`src/rtl/tickgen_baud.sv`:
```
// tickgen_baud: programmable UART oversample/bit/mid-bit tick generator with burst mode.
// Define TICKGEN_FRAC_EN to add the fractional divisor input i_frac and its accumulator.
module tickgen_baud #(
  parameter int CNT_W   = 16,
  parameter int OVS     = 16,
  parameter int DIV_RST = 651,
  parameter int NBIT_W  = 4,
  parameter int FRAC_W  = 4
) (
  input  logic              clk,
  input  logic              rst,
  input  logic              enable,
  input  logic              clear,
  input  logic [CNT_W-1:0]  i_div,
  input  logic              i_div_load,
`ifdef TICKGEN_FRAC_EN
  input  logic [FRAC_W-1:0] i_frac,
`endif
  input  logic              i_oneshot,
  input  logic              i_start,
  input  logic [NBIT_W-1:0] i_nbits,
  output logic              o_tick_ovs,
  output logic              o_tick_bit,
  output logic              o_tick_mid,
  output logic              o_busy,
  output logic              o_done,
  output logic              o_div_err
);
  localparam int OVS_W = $clog2(OVS);
  typedef enum logic [1:0] {IDLE, RUN, DONE} state_t;
  state_t r_state, w_state_nxt;
  logic [CNT_W-1:0]  r_cnt, r_div_act, r_div_shadow;
  logic [OVS_W-1:0]  r_ovs;
  logic [NBIT_W-1:0] r_bitcnt, r_nb;
  logic              r_pend, r_tick_ovs, r_tick_bit, r_tick_mid, r_done, r_err;
  logic              w_adv, w_wrap, w_bit, w_mid, w_extra, w_start, w_last_bit, w_div_ok, w_apply;
  logic [CNT_W:0]    w_last;
  // Free-run advances only while parked in IDLE; burst mode advances only in RUN.
  assign w_adv      = enable & (r_state == RUN | (r_state == IDLE & ~i_oneshot));
  assign w_last     = {1'b0, r_div_act} - {{CNT_W{1'b0}}, 1'b1} + {{CNT_W{1'b0}}, w_extra};
  assign w_wrap     = w_adv & ({1'b0, r_cnt} == w_last);
  assign w_bit      = w_wrap & (r_ovs == OVS_W'(OVS - 1));
  assign w_mid      = w_wrap & (r_ovs == OVS_W'(OVS / 2 - 1));
  assign w_last_bit = r_bitcnt == r_nb - 1'b1;
  assign w_div_ok   = i_div >= CNT_W'(2);
  assign w_apply    = r_pend & (~w_adv | w_wrap);
  assign o_tick_ovs = r_tick_ovs;
  assign o_tick_bit = r_tick_bit;
  assign o_tick_mid = r_tick_mid;
  assign o_busy     = r_state == RUN;
  assign o_done     = r_done;
  assign o_div_err  = r_err;
  always_comb begin
    w_state_nxt = r_state;
    w_start = 1'b0;
    case (r_state)
      IDLE: if (enable & i_oneshot & i_start) begin
        w_state_nxt = RUN;
        w_start = 1'b1;
      end
      RUN:  if (w_bit & w_last_bit) w_state_nxt = DONE;
      DONE: w_state_nxt = IDLE;
      default: w_state_nxt = IDLE;
    endcase
  end
  always_ff @(posedge clk or posedge rst)
    if (rst) begin
      r_state      <= IDLE;
      r_cnt        <= '0;
      r_ovs        <= '0;
      r_bitcnt     <= '0;
      r_nb         <= '0;
      r_div_act    <= CNT_W'(DIV_RST);
      r_div_shadow <= CNT_W'(DIV_RST);
      r_pend       <= 1'b0;
      r_tick_ovs   <= 1'b0;
      r_tick_bit   <= 1'b0;
      r_tick_mid   <= 1'b0;
      r_done       <= 1'b0;
      r_err        <= 1'b0;
    end else if (clear) begin
      r_state    <= IDLE;
      r_cnt      <= '0;
      r_ovs      <= '0;
      r_bitcnt   <= '0;
      r_pend     <= 1'b0;
      r_tick_ovs <= 1'b0;
      r_tick_bit <= 1'b0;
      r_tick_mid <= 1'b0;
      r_done     <= 1'b0;
      r_err      <= 1'b0;
      if (r_pend) r_div_act <= r_div_shadow;
    end else begin
      r_state    <= w_state_nxt;
      r_tick_ovs <= w_wrap;
      r_tick_bit <= w_bit;
      r_tick_mid <= w_mid;
      r_done     <= r_state == DONE;
      if (w_start | r_state == DONE) begin
        r_cnt    <= '0;
        r_ovs    <= '0;
        r_bitcnt <= '0;
      end else if (w_adv) begin
        r_cnt <= w_wrap ? '0 : r_cnt + 1'b1;
        if (w_wrap) r_ovs <= r_ovs + 1'b1;
        if (w_bit) r_bitcnt <= r_bitcnt + 1'b1;
      end
      if (w_start) r_nb <= (i_nbits == '0) ? NBIT_W'(1) : i_nbits;
      if (w_apply) begin
        r_div_act <= r_div_shadow;
        r_pend    <= 1'b0;
      end
      // A load overrides the apply above, so a load on a wrap waits for the next wrap.
      if (i_div_load & w_div_ok) begin
        r_div_shadow <= i_div;
        r_pend       <= 1'b1;
      end
      if (i_div_load & ~w_div_ok) r_err <= 1'b1;
    end
`ifdef TICKGEN_FRAC_EN
  logic [FRAC_W-1:0] r_acc, r_frac_act, r_frac_shadow;
  logic              r_extra;
  logic [FRAC_W:0]   w_acc_sum;
  assign w_acc_sum = {1'b0, r_acc} + {1'b0, r_frac_act};
  assign w_extra   = r_extra;
  always_ff @(posedge clk or posedge rst)
    if (rst) begin
      r_acc         <= '0;
      r_frac_act    <= '0;
      r_frac_shadow <= '0;
      r_extra       <= 1'b0;
    end else if (clear) begin
      r_acc   <= '0;
      r_extra <= 1'b0;
      if (r_pend) r_frac_act <= r_frac_shadow;
    end else begin
      if (w_wrap) {r_extra, r_acc} <= w_acc_sum;
      if (w_apply) r_frac_act <= r_frac_shadow;
      if (i_div_load & w_div_ok) r_frac_shadow <= i_frac;
    end
`else
  assign w_extra = 1'b0;
`endif
endmodule

```
`config.mk`:
```
export PLATFORM = asap7
export DESIGN_NAME = tickgen_baud
export DESIGN_NICKNAME = d
export VERILOG_FILES = /design/src/rtl/tickgen_baud.sv
export SDC_FILE = /design/constraint.sdc
export NUM_CORES = 1
export LEC_CHECK = 0
export ABC_AREA = 1
export BUFFER_PORTS_ARGS = -buffer_cell BUFx4_ASAP7_75t_R
export CORE_UTILIZATION = 40
export CORNER = TC
export CTS_CLUSTER_SIZE = 30
export DETAILED_ROUTE_END_ITERATION = 8
export GPL_TIMING_DRIVEN = 0
export MAX_ROUTING_LAYER = M5
export PLACE_DENSITY = 0.6
export SLEW_MARGIN = 0
export SYNTH_ARGS = -nofsm -noshare
export SYNTH_HDL_FRONTEND = slang
export SYNTH_SLANG_ARGS = --single-unit
```
`constraint.sdc`:
```
# times in ps, capacitances in fF
create_clock -name clk -period 384 [get_ports clk]
set_clock_uncertainty 20 [all_clocks]
set_input_delay 115.2 -clock clk [delete_from_list [all_inputs] [get_ports clk]]
set_output_delay 115.2 -clock clk [all_outputs]
set_load 1 [all_outputs]
```
# [After elaboration in Yosys (flattened, before gate mapping)]
# Index checks and enable logic that the tools add are counted.
[op_classes] add_sub_neg=5 magnitude_cmp=1 eq_ne=9 muxes=31 bitwise=18 reduce_logical=14
[op_table] cell="$mux W16" n=7
[op_table] cell="$mux W4" n=9
[op_table] cell="$eq A16 B17 Y1" n=1
[op_table] cell="$sub A16 B1 Y17 const B" n=1
[op_table] cell="$add A16 B1 Y16 const B" n=1
[op_table] cell="$ge A16 B2 Y1 const B" n=1
[op_table] cell="$reduce_and A2 Y1" n=6
[op_table] cell="$reduce_bool A3 Y1" n=4
[op_table] cell="$and A1 B1 Y1" n=11
[op_table] cell="$mux W1" n=11
[op_table] cell="$add A4 B1 Y4 const B" n=2
[op_table] cell="$mux W2" n=3
[op_table] cell="$ne A3 B2 Y1 const B" n=2
[op_table] cell="$eq A4 B3 Y1 const B" n=1
[op_table] cell="$eq A4 B4 Y1" n=1
[op_table] cell="$eq A4 B4 Y1 const B" n=1
[op_table] cell="$logic_not A4 Y1" n=1
[op_table] cell="$not A1 Y1" n=4
[op_table] cell="$pmux W2 S2" n=1
[op_table] cell="$reduce_bool A2 Y1" n=2
[op_table] cell="$sub A4 B1 Y4 const B" n=1
[op_table] cell="$or A1 B1 Y1" n=3
[op_table] cell="$eq A2 B1 Y1 const B" n=1
[op_table] cell="$eq A2 B2 Y1 const B" n=1
[op_table] cell="other kinds (2)" n=2
[word_totals] register_bits=68 output_inout_bits=6

# [Logic depth before layout (Yosys ltp)]
# Gate-level depths: netlist of the first run.
[depth] word_depth=10 depth_mapped=16 mapped_depth_nobuf=14

# [Worst setup path after synthesis of the first run]
# Ideal clock, no wire load.
[synth_timing] path_type="register -> register" start="reg r_div_act[2]" end="reg r_div_act[0]" setup_time_ps=27.6 arrival_ps=374.0 slack_ps=-37.6 stages_incl_launch_ff=15 n_path_buf=1 synth_period_minus_slack_ps=421.6 cell_sequence="DFFASRHQNx1 > INVx1 > NOR2x2 > NAND2x2 > NAND2x1 > AOI21x1 > NOR2x1 > NAND2x2 > INVx2 > NAND2x2 > NOR2x1 > AOI21x1 > BUFx6f > OAI21x1 > OAI21x1"
[synth_via] elab_chain_len=7
[synth_rtl] item="start: declaration" line_no="32" rtl="logic [CNT_W-1:0] r_cnt, r_div_act, r_div_shadow;"
[synth_rtl] item="start signal: assignment" line_no="73" rtl="r_div_act <= CNT_W'(DIV_RST);"
[synth_rtl] item="start signal: assignment" line_no="92" rtl="if (r_pend) r_div_act <= r_div_shadow;"
[synth_rtl] item="start signal: assignment" line_no="110" rtl="r_div_act <= r_div_shadow;"
[synth_rtl] item="$sub A16 B1 Y17" line_no="40" rtl="assign w_last = {1'b0, r_div_act} - {{CNT_W{1'b0}}, 1'b1} + {{CNT_W{1'b0}}, w_extra};"
[synth_rtl] item="$eq A16 B17 Y1" line_no="41" rtl="assign w_wrap = w_adv & ({1'b0, r_cnt} == w_last);"
[synth_rtl] item="$and A1 B1 Y1" line_no="41"
[synth_rtl] item="$or A1 B1 Y1" line_no="46" rtl="assign w_apply = r_pend & (~w_adv | w_wrap);"
[synth_rtl] item="$and A1 B1 Y1" line_no="46"
[synth_rtl] item="$reduce_bool A2 Y1 (no source line)"
[synth_rtl] item="$reduce_and A2 Y1 (no source line)"
# Every way passes these cells.
# A chain may end at the register's enable or synchronous reset.

# [Worst setup path after layout of the first run]
[layout_timing] start="reg r_div_act[1]" end="reg r_cnt[8]"
[layout_via] elab_chain_len=7
[layout_rtl] item="$sub A16 B1 Y17" line_no="40"
[layout_rtl] item="$eq A16 B17 Y1" line_no="41"
[layout_rtl] item="$and A1 B1 Y1" line_no="41"
[layout_rtl] item="$mux W16" line_no="104" rtl="r_cnt <= w_wrap ? '0 : r_cnt + 1'b1;"
[layout_rtl] item="$mux W16" line_no="103" rtl="end else if (w_adv) begin"
[layout_rtl] item="$mux W16" line_no="99" rtl="if (w_start | r_state == DONE) begin"
[layout_rtl] item="$mux W16" line_no="81" rtl="end else if (clear) begin"
[layout_rtl] item="end signal: assignment" line_no="104"
[layout_rtl] item="end: declaration" line_no="32"
# Every way passes these cells. The select of a mux whose other input is x is not followed.

==> results of run 1 <==
[repair_timing]
action | 4_1_cts | 5_1_grt
resized for setup | 14 | 5
cloned | 1 | 0
pin swaps | 23 | 23
endpoints found under the setup margin | 44 | 44
setup buffers | 17 | 2
[power by group]
group | leakage (µW) | internal [µW] | switching (µW) | total, µW
Sequential | 0.0106 | 173 | 23.0 | 196
Combinational | 0.0430 | 106 | 145 | 251
Clock | 0.00216 | 75.8 | 75.5 | 151
Total | 0.0558 | 355 | 243 | 598
[worst reg2reg max path, stage by stage (launching register included)]
cell	delay, ps
DFFASRHQNx1	63
BUFx6f	23
NAND2x2	15
NOR2x2	26
NAND2x2	37
XOR2x2	36
XOR2x1	30
INVx2	15
NOR2x2	16
NAND3x2	28
NAND2x2	20
BUFx6f	31
AOI211x1	18
[per-stage QoR]
stage	cells	total power (µW)	TNS [ps]	util
floorplan	535	402	-607	-
global placement	659	427	-2044	0.469
detailed placement	659	429	-2219	0.469
CTS	693	600	-349	0.497
global route	697	624	-917	0.504
finish	697	598	-328	0.504
[how the worst max path moves through the flow]
stage / from / end / depth (start not counted)
6_report: r_div_act[1] / r_cnt[8] / 12
5_1_grt: r_div_act[1] / r_div_act[11] / 15
3_5_place_dp: r_div_act[0] / r_div_act[1] / 14
2_1_floorplan: r_div_act[0] / r_div_act[0] / 14
3_3_place_gp: r_div_act[0] / r_div_act[0] / 14
4_1_cts: r_div_act[1] / r_div_act[8] / 15
[state kept, by name, summed over array words and instances (netlist names), 2 cells and up]
signal	flops
r_div_shadow	16
r_div_act	16
r_state	2
r_ovs	4
r_cnt	16
r_bitcnt	4
r_nb	4
[area by class of cell]
type | instances | area, µm²
inverter | 74 | 3.41
timing repair buffer | 54 | 6.01
tap | 92 | 2.68
buffer | 13 | 1.47
multi-input combinational | 312 | 35.4
sequential | 68 | 25.8
clock inverter | 3 | 0.219
tie | 68 | 2.97
clock buffer | 13 | 1.55
fill | 855 | 78.2
[layout by cell type, fill, tap and decap left out, types with 2 or more instances in the layout]
master,n
NAND2x2,14
BUFx16f,2
XOR2x1,2
OR3x1,4
NAND2x1,41
NAND3x1,11
NOR3x1,6
AO21x1,30
AND3x1,17
OR5x1,2
XNOR2x2,9
BUFx8,2
XOR2x2,19
INVx3,4
BUFx3,14
NAND3x2,3
INVx1,65
AND2x2,11
BUFx2,8
DFFASRHQNx1,68
INVx2,7
AND3x2,8
OR4x1,3
BUFx4,41
TIEHIx1,68
BUFx6f,10
NOR2x1,50
OAI21x1,44
NOR2x2,13
OA21x2,5
AOI21x1,14
[metal layers]
metal	GRT usage	vias to the layer above
M1	-	1673
M6	-	0
M4	0.0146	26
M2	0.159	2213
M5	0.0247	0
M3	0.129	112
M7	-	-
[kinds of logic after synthesis]
family / Yosys count
simple gates: 185
flops: 68
compound gates: 97
xor+xnor: 30
buf+inv: 87
other cells: 1
==> results.md, run 1 <==
* Status: finished with violations
* Failing checks: setup timing
* Row count at 46
* DP Worst Slack at -69.4 ps
* Largest family of logic cells by synthesized area: simple AND/OR/NAND/NOR gates
* #FFs+latches synth at 68
* Hold Crit Start: r_div_shadow[10]
* Clk root buf: BUFx4
* Pre-antenna DRT Iters at 3
* Area of the mapped netlist at 65.0 µm²
* Port bufs at 32
* Placed Area at 73.9 µm²
* First-pass GRT wire length at 1830 µm
* Design Area, Final at 79.4 µm²
* # Max-Cap Violations at 0
* TritonCTS clock tree: done
* Clock buffer depth at 2
* Compound-Gate Fraction of Synth Area at 0.161
* Worst R2R Setup Slack at -12 ps
* Starting Density at 0.413
* Max Fclk at 2520 MHz
* Final setup viols at 38
* YS warnings at 1
* Worst Setup Start Kind: flip-flop
* CP top delay family: simple AND/OR/NAND/NOR gates
* Slew Limit Headroom at 0.722
* Die width at 14.8 µm
* Largest net degree at the start of global routing at 69
* Pins Over Slew Limit at 0
* Hpwl dp at 834 µm
* Routed WL per cell at 1.54 µm
* Detail Route Antenna Nets at 0
* Cell Pwr Density at 7530 nW/µm²
* Area Growth Syn to Fin at 22.2%
* Top-level port count at 33
* Netlist cell types at 34
* Global Route Usage Sum at 0.0869
* Die Area at 218 µm²
* Reg2Reg Capture Point: r_cnt[8]
* GPL Wtd Cong at 0.562
* # hold bufs at CTS at 0
* Worst skew pair latency at 63 ps
* Synth area leader: DFFASRHQNx1
* Worst vdd ir at 1.86 mV
* Slowest stage delay, CP at 63 ps
* Hold Crit Depth at 1
* Num CTS Buffers at 9
* Core footprint at 158 µm²
* Max layer used: M5
* Via-to-Cell Ratio at 5.77
* Worst Hold End: r_div_act[10]
* Asr flop ratio synth at 1.00
* CP Cell Sequence: BUFx6f -> NAND2x2 -> NOR2x2 -> NAND2x2 -> XOR2x2 -> XOR2x1 -> INVx2 -> NOR2x2 -> NAND3x2 -> NAND2x2 -> BUFx6f -> AOI211x1
* Number of diodes at 0
* R2r startpoint: r_div_act[1]
* DRT Wirelength at 1070 µm
* Drt drc at 0
* Vias in the first global route at 3882
* Post-synthesis xor/xnor area fraction at 0.0744
* Actual slew at the worst max-slew pin at 89.0 ps
* Global route total overflow at 0
* Most common library cells after synthesis: DFFASRHQNx1, INVx1, NOR2x1
* Leak at 0.0558 µW
* Most frequent CP cell: NAND2x2
* Final Hold Viols at 0
* Fin crit share at 1.03
* H-tree depth at 3
* Cells after synthesis at 468
* Vias at 4024
* M3 wire len at 527 µm
* Die Height at 14.8 µm
* Clk sink count at 68
* Crit end category: flip-flop
* Top cells by area, synth: DFFASRHQNx1, OAI21x1, NOR2x1
* Worst min path class: flip-flop to flip-flop
* Crit path time final at 396 ps
* Final #Nets at 627
* Simple logic cell fraction of the synthesized area at 0.293
* Worst-path maximum fanout at 8
* Adder-cell share of the synthesized area at 0
* Min setup slack post-route at -12.2 ps
* Crit path buf inv count at 3
* Post-synth top flop: DFFASRHQNx1
* M2 WL at 467 µm
* Fin Hold WS at 33.3 ps
* Worst EP required at 408 ps
* R2R cell count at 12
* Worst path slowest cell: DFFASRHQNx1
* WP data arrival at 421 ps
* DRT iter0 DRCs at 66
* Share of cells above drive strength 1 at 0.291
* Share of the synthesized area in the top cell type at 0.396
* Avg Inst Size Synth at 0.139 µm²
* Sequential element share of the synthesized area at 0.396
* Clock transition at path regs at 23 ps
* M4 routed wirelength at 47 µm
* Setup Crit Path Kind: flip-flop to flip-flop
* RSZ-0062 raised after global routing: true
(Power assumes the default switching activity.)
==> run 2: changes to the inputs <==
--- a/config.mk
+++ b/config.mk
@@ -7,14 +7,13 @@
 export LEC_CHECK = 0
 export ABC_AREA = 1
 export BUFFER_PORTS_ARGS = -buffer_cell BUFx4_ASAP7_75t_R
-export CORE_UTILIZATION = 40
+export CORE_UTILIZATION = 35
 export CORNER = TC
 export CTS_CLUSTER_SIZE = 30
 export DETAILED_ROUTE_END_ITERATION = 8
 export GPL_TIMING_DRIVEN = 0
 export MAX_ROUTING_LAYER = M5
-export PLACE_DENSITY = 0.6
-export SLEW_MARGIN = 0
+export PLACE_DENSITY = 0.54
 export SYNTH_ARGS = -nofsm -noshare
 export SYNTH_HDL_FRONTEND = slang
 export SYNTH_SLANG_ARGS = --single-unit
==> run 2 against run 1 <==
  * The run still ends with setup timing unresolved
  * First-iteration DRC count fell by 4.5%
  * Combinational power rose by 2%
  * Total power fell by 1.5%
  * Clock power fell by 8%
==> results.md, run 2 (synthesized netlist as in run 1, its figures left out) <==
* Status: finished with violations
* Failing checks: setup timing
* Port bufs at 32
* Power share of the clock group at 0.235
* Detail Route Antenna Nets at 0
* Pins Over Slew Limit at 0
* Worst setup startpoint: r_div_act[1]
* Actual slew at the worst max-slew pin at 91.0 ps
* Post-layout util at 0.437
* Worst vdd ir at 1.77 mV
* Clk root buf: BUFx4
* Pint at 333 µW
* RSZ-0062 raised after global routing: true
* Sw Ratio at 0.434
* Worst R2R Setup Slack at -13 ps
* Global Route Usage Sum at 0.0774
* R2R cell count at 15
* Logic gate share of total power at 0.433
* Number of diodes at 0
* # hold bufs at CTS at 0
* Most frequent cells in the layout: DFFASRHQNx1, TIEHIx1, INVx1, NOR2x1, OAI21x1
* First-pass GRT wire length at 1850 µm
* Leak at 0.0559 µW
* Vias in the first global route at 3845
* Crit path capture: r_div_act[8]
* Drt drc at 0
* Largest net degree at the start of global routing at 24
* Share of cells above drive strength 1 at 0.297
* GPL Wtd Cong at 0.548
* Slew Limit Headroom at 0.716
* Num CTS Buffers at 9
* Final #Nets at 629
* Crit path time final at 397 ps
* Top-level port count at 33
* TritonCTS clock tree: done
* Worst EP required at 409 ps
* Final Hold Viols at 0
* Vias at 4133
* Row count at 50
* Die Height at 15.6 µm
* Pre-antenna DRT Iters at 3
* Starting Density at 0.355
* Sw Pwr at 256 µW
* Die width at 15.6 µm
* Clk sink count at 68
* H-tree depth at 3
* Cell Pwr Density at 7380 nW/µm²
* WP data arrival at 423 ps
* Fin Hold WS at 35.4 ps
* Clock transition at path regs at 27 ps
* Worst-path maximum fanout at 8
* Final Non-Filler Cells at 707
* Area Growth Syn to Fin at 22.8%
* Worst Setup Start Kind: flip-flop
* # Max-Cap Violations at 0
* Final setup viols at 39
* Fin crit share at 1.04
* Min setup slack post-route at -13.5 ps
* Max Fclk at 2520 MHz
* Die Area at 244 µm²
* Via-to-Cell Ratio at 5.85
* Sequential Power Share at 0.332
* Routed WL per cell at 1.57 µm
* Setup Crit Path Kind: flip-flop to flip-flop
* Core footprint at 183 µm²
* Reg2Reg Capture Point: r_div_act[8]
* Hpwl dp at 878 µm
* Clock buffer depth at 2
* Placed cells at 670
* Worst skew pair latency at 66 ps
* DRT Wirelength at 1110 µm
* Regs by FF count: r_cnt: 16 flops, r_div_act: 16 flops, r_div_shadow: 16 flops
* Filler cells at 961
* R2r startpoint: r_div_act[1]
* Global route total overflow at 0
* DRT iter0 DRCs at 63
* Worst min path class: flip-flop to flip-flop
* Crit end category: flip-flop
==> run 2: changes by cell type in the layout (fill, tap and decap cells not counted), sizes merged <==
cell / change
BUF: -2
INV: +4
==> run 2: worst min path at each step <==
| stage | start | slack, ps | endpoint | cells past startpoint |
|---|---|---|---|---|
| 5_1_grt | r_div_shadow[1] | 38 | r_div_act[1] | 1 |
| 2_1_floorplan | r_ovs[2] | 35 | r_ovs[2] | 1 |
| 3_5_place_dp | r_div_shadow[10] | 38 | r_div_act[10] | 1 |
| 4_1_cts | r_div_shadow[14] | 36 | r_div_act[14] | 1 |
| 3_3_place_gp | r_ovs[2] | 37 | r_ovs[2] | 1 |
| 6_report | r_div_shadow[14] | 35 | r_div_act[14] | 1 |
==> run 2: area by class of cell <==
type | instances | area [µm²] | share of cell area
multi-input combinational | 312 | 35.5 | 0.444
sequential | 68 | 25.8 | 0.323
timing repair buffer | 56 | 6.33 | 0.0792
inverter | 74 | 3.40 | 0.0425
tie | 68 | 2.97 | 0.0372
tap | 100 | 2.92 | 0.0365
buffer | 13 | 1.47 | 0.0184
clock buffer | 9 | 0.919 | 0.0115
clock inverter | 7 | 0.627 | 0.00785
==> run 2: per-layer routing <==
metal	up-vias	GRT usage	routed length, µm
M7	-	-	0
M6	0	-	0
M5	0	0.0211	29
M4	30	0.0121	32
M3	101	0.115	549
M2	2324	0.142	499
M1	1678	-	-
==> run 2: metrics by stage <==
stage	setup WS (ps)	TNS [ps]	cell area [µm²]	total power (µW)
after floorplan	-33.5	-607	68.0	402
after global placement	-65.6	-2094	74.2	427
after detailed placement	-70.0	-2218	75.0	432
after CTS	-19.0	-471	79.3	590
after global routing	-30.9	-1034	79.9	616
final	-13.5	-368	79.9	589
==> run 2: what timing repair did <==
action	CTS	global route
endpoints found under the setup margin	45	44
pin swaps	21	20
endpoints found under the hold margin	0	0
gates cloned	1	0
resized for setup	10	9
setup buffers	19	1
==> run 2: power groups by stage <==
stage,Sequential [µW],Combinational [µW],Clock [µW]
2_1_floorplan,199,203,0
3_3_place_gp,202,226,0
3_5_place_dp,202,231,0
4_1_cts,196,253,142
5_1_grt,197,270,148
6_report,196,255,139
==> run 2: worst max-delay path: stages, from the launching register on <==
cell         delay (ps)
DFFASRHQNx1          64
BUFx6f               23
NAND2x2              14
NOR2x2               26
NAND2x2              35
NOR2x1               19
AOI21x1              15
NOR2x1               18
NAND2x2              18
INVx2                11
NAND2x2              16
NOR2x1               15
AOI21x1              26
BUFx6f               30
OAI21x1              13
OAI21x1              10
==> run 3: changes to the inputs <==
--- a/config.mk
+++ b/config.mk
@@ -12,8 +12,8 @@
 export CTS_CLUSTER_SIZE = 30
 export DETAILED_ROUTE_END_ITERATION = 8
 export GPL_TIMING_DRIVEN = 0
-export MAX_ROUTING_LAYER = M5
 export PLACE_DENSITY = 0.54
+export SETUP_SLACK_MARGIN = 30.0
 export SYNTH_ARGS = -nofsm -noshare
 export SYNTH_HDL_FRONTEND = slang
 export SYNTH_SLANG_ARGS = --single-unit
==> run 3 against run 2 <==
  * The flow still finishes with violations (setup timing)
  * Maximum frequency down 0.84%
  * Setup slack lost 3.4 ps
  * Sequential power about the same
  * Cell area up 0.80%
  * Combinational power up 2%
  * Utilization is 0.35 points higher
  * Largest power group unchanged
==> results.md, run 3 (synthesized netlist as in run 1, its figures left out) <==
* Share of cells above drive strength 1 at 0.301
* Worst EP required at 407 ps
* Most frequent cells in the layout: DFFASRHQNx1, TIEHIx1, INVx1, NOR2x1, OAI21x1
* WP data arrival at 424 ps
* Final #Nets at 633
* DRT iter0 DRCs at 36
* Die width at 15.6 µm
* Global route total overflow at 0
* Area Growth Syn to Fin at 23.8%
* Min setup slack post-route at -16.8 ps
* Final Non-Filler Cells at 711
* Die Height at 15.6 µm
* Failing checks: setup timing
* Fin crit share at 1.04
* Port bufs at 32
* Number of diodes at 0
* Worst-path maximum fanout at 8
* Cell Pwr Density at 7630 nW/µm²
* Regs by FF count: r_cnt: 16 flops, r_div_act: 16 flops, r_div_shadow: 16 flops
* Clock buffer depth at 2
* Vias at 4175
* Final setup viols at 40
* Actual slew at the worst max-slew pin at 91.1 ps
* TritonCTS clock tree: done
* # Max-Cap Violations at 0
* RSZ-0062 raised after global routing: true
* Starting Density at 0.355
* GPL Wtd Cong at 0.525
* Row count at 50
* Post-layout util at 0.440
* Status: finished with violations
* Via-to-Cell Ratio at 5.87
* M2 WL at 476 µm
* Setup Crit Path Kind: flip-flop to flip-flop
* Design Area, Final at 80.5 µm²
* Detail Route Antenna Nets at 0
* Routed WL per cell at 1.55 µm
* Placed cells at 667
* Leak at 0.0572 µW
* Crit path time final at 401 ps
* Placed Area at 74.3 µm²
* Worst min path class: flip-flop to flip-flop
* Die Area at 244 µm²
* Final Hold Viols at 0
* Worst vdd ir at 1.64 mV
* Hpwl dp at 845 µm
* Worst skew pair latency at 65 ps
* H-tree depth at 3
* Max layer used: M5
* Fin Hold WS at 36.0 ps
* Drt drc at 0
* # hold bufs at CTS at 0
* Vias in the first global route at 3849
* First-pass GRT wire length at 1830 µm
* Top-level port count at 33
* Max Fclk at 2490 MHz
* Core footprint at 183 µm²
* Clk root buf: BUFx4
* DP Worst Slack at -68.3 ps
* Num CTS Buffers at 9
* M3 wire len at 552 µm
* Crit end category: flip-flop
* Largest net degree at the start of global routing at 69
* Worst Setup Start Kind: flip-flop
* Clock transition at path regs at 27 ps
* Global Route Usage Sum at 0.0587
* Slew Limit Headroom at 0.715
* M4 routed wirelength at 44 µm
* Clk sink count at 68
* Pre-antenna DRT Iters at 3
* DRT Wirelength at 1100 µm
* Pins Over Slew Limit at 0
run 3: changes by cell type in the layout (fill, tap and decap cells not counted), sizes merged:
cell,delta
INV,-3
BUF,+7
run 3: worst max-delay path, stage by stage, from the launching register on:
cell	delay, ps
DFFASRHQNx1	64
BUFx6f	23
NAND2x2	14
NOR2x2	26
NAND2x2	35
NOR2x1	18
AOI21x1	15
NOR2x1	18
NAND2x2	16
INVx2	11
NAND2x2	15
NOR2x1	16
AOI21x1	27
BUFx6f	30
OAI21x1	13
OAI21x1	10
run 3: layer usage:
metal / global-route usage / vias up
M6: 0 / 0
M7: 0 / -
M1: - / 1686
M5: 0.0224 / 0
M3: 0.114 / 104
M2: 0.136 / 2357
M4: 0.0153 / 28
run 3: final timing paths:
| path | from | endpoint | slack, ps | cells past startpoint |
|---|---|---|---|---|
| worst max-delay path | r_div_act[1] | r_div_act[8] | -17 | 15 |
| worst min-delay path | r_ovs[2] | r_ovs[2] | 36 | 1 |
| worst max register to register | r_div_act[1] | r_div_act[8] | -17 | 15 |
| worst min register to register | r_ovs[2] | r_ovs[2] | 36 | 1 |
| max in group asynchronous | rst | r_div_act[7] | 201 | 3 |
| min in group asynchronous | rst | r_nb[2] | 48 | 2 |
run 3: per-stage QoR:
| step | power, µW | setup TNS, ps |
|---|---|---|
| 3_3_place_gp | 428 | -1882 |
| 3_5_place_dp | 430 | -2009 |
| 2_1_floorplan | 402 | -606 |
| 4_1_cts | 606 | -544 |
| 6_report | 614 | -458 |
| 5_1_grt | 640 | -1114 |
run 3: repair_timing:
| item | CTS | global route |
|---|---|---|
| endpoints found under the setup margin | 46 | 47 |
| setup buffers | 16 | 9 |
| pin swaps | 26 | 34 |
| gates resized for setup | 12 | 8 |
| gates cloned | 0 | 1 |
run 3: cell type report:
class,count,area (µm²)
clock inverters,4,0.335
plain buffers,13,1.59
repair buffers,60,6.65
flip-flops and latches,68,25.8
inverters,74,3.41
clock buffers,12,1.53
well taps,100,2.92
tie cells,68,2.97
fillers,958,102
multi-input cells,312,35.3
run 3: power by group:
group	switching (µW)	internal, µW	leakage [µW]	total, µW
Clock	80.2	79.5	0.00238	160
Combinational	146	113	0.0442	259
Sequential	22.8	173	0.0106	195
Total	249	365	0.0572	614
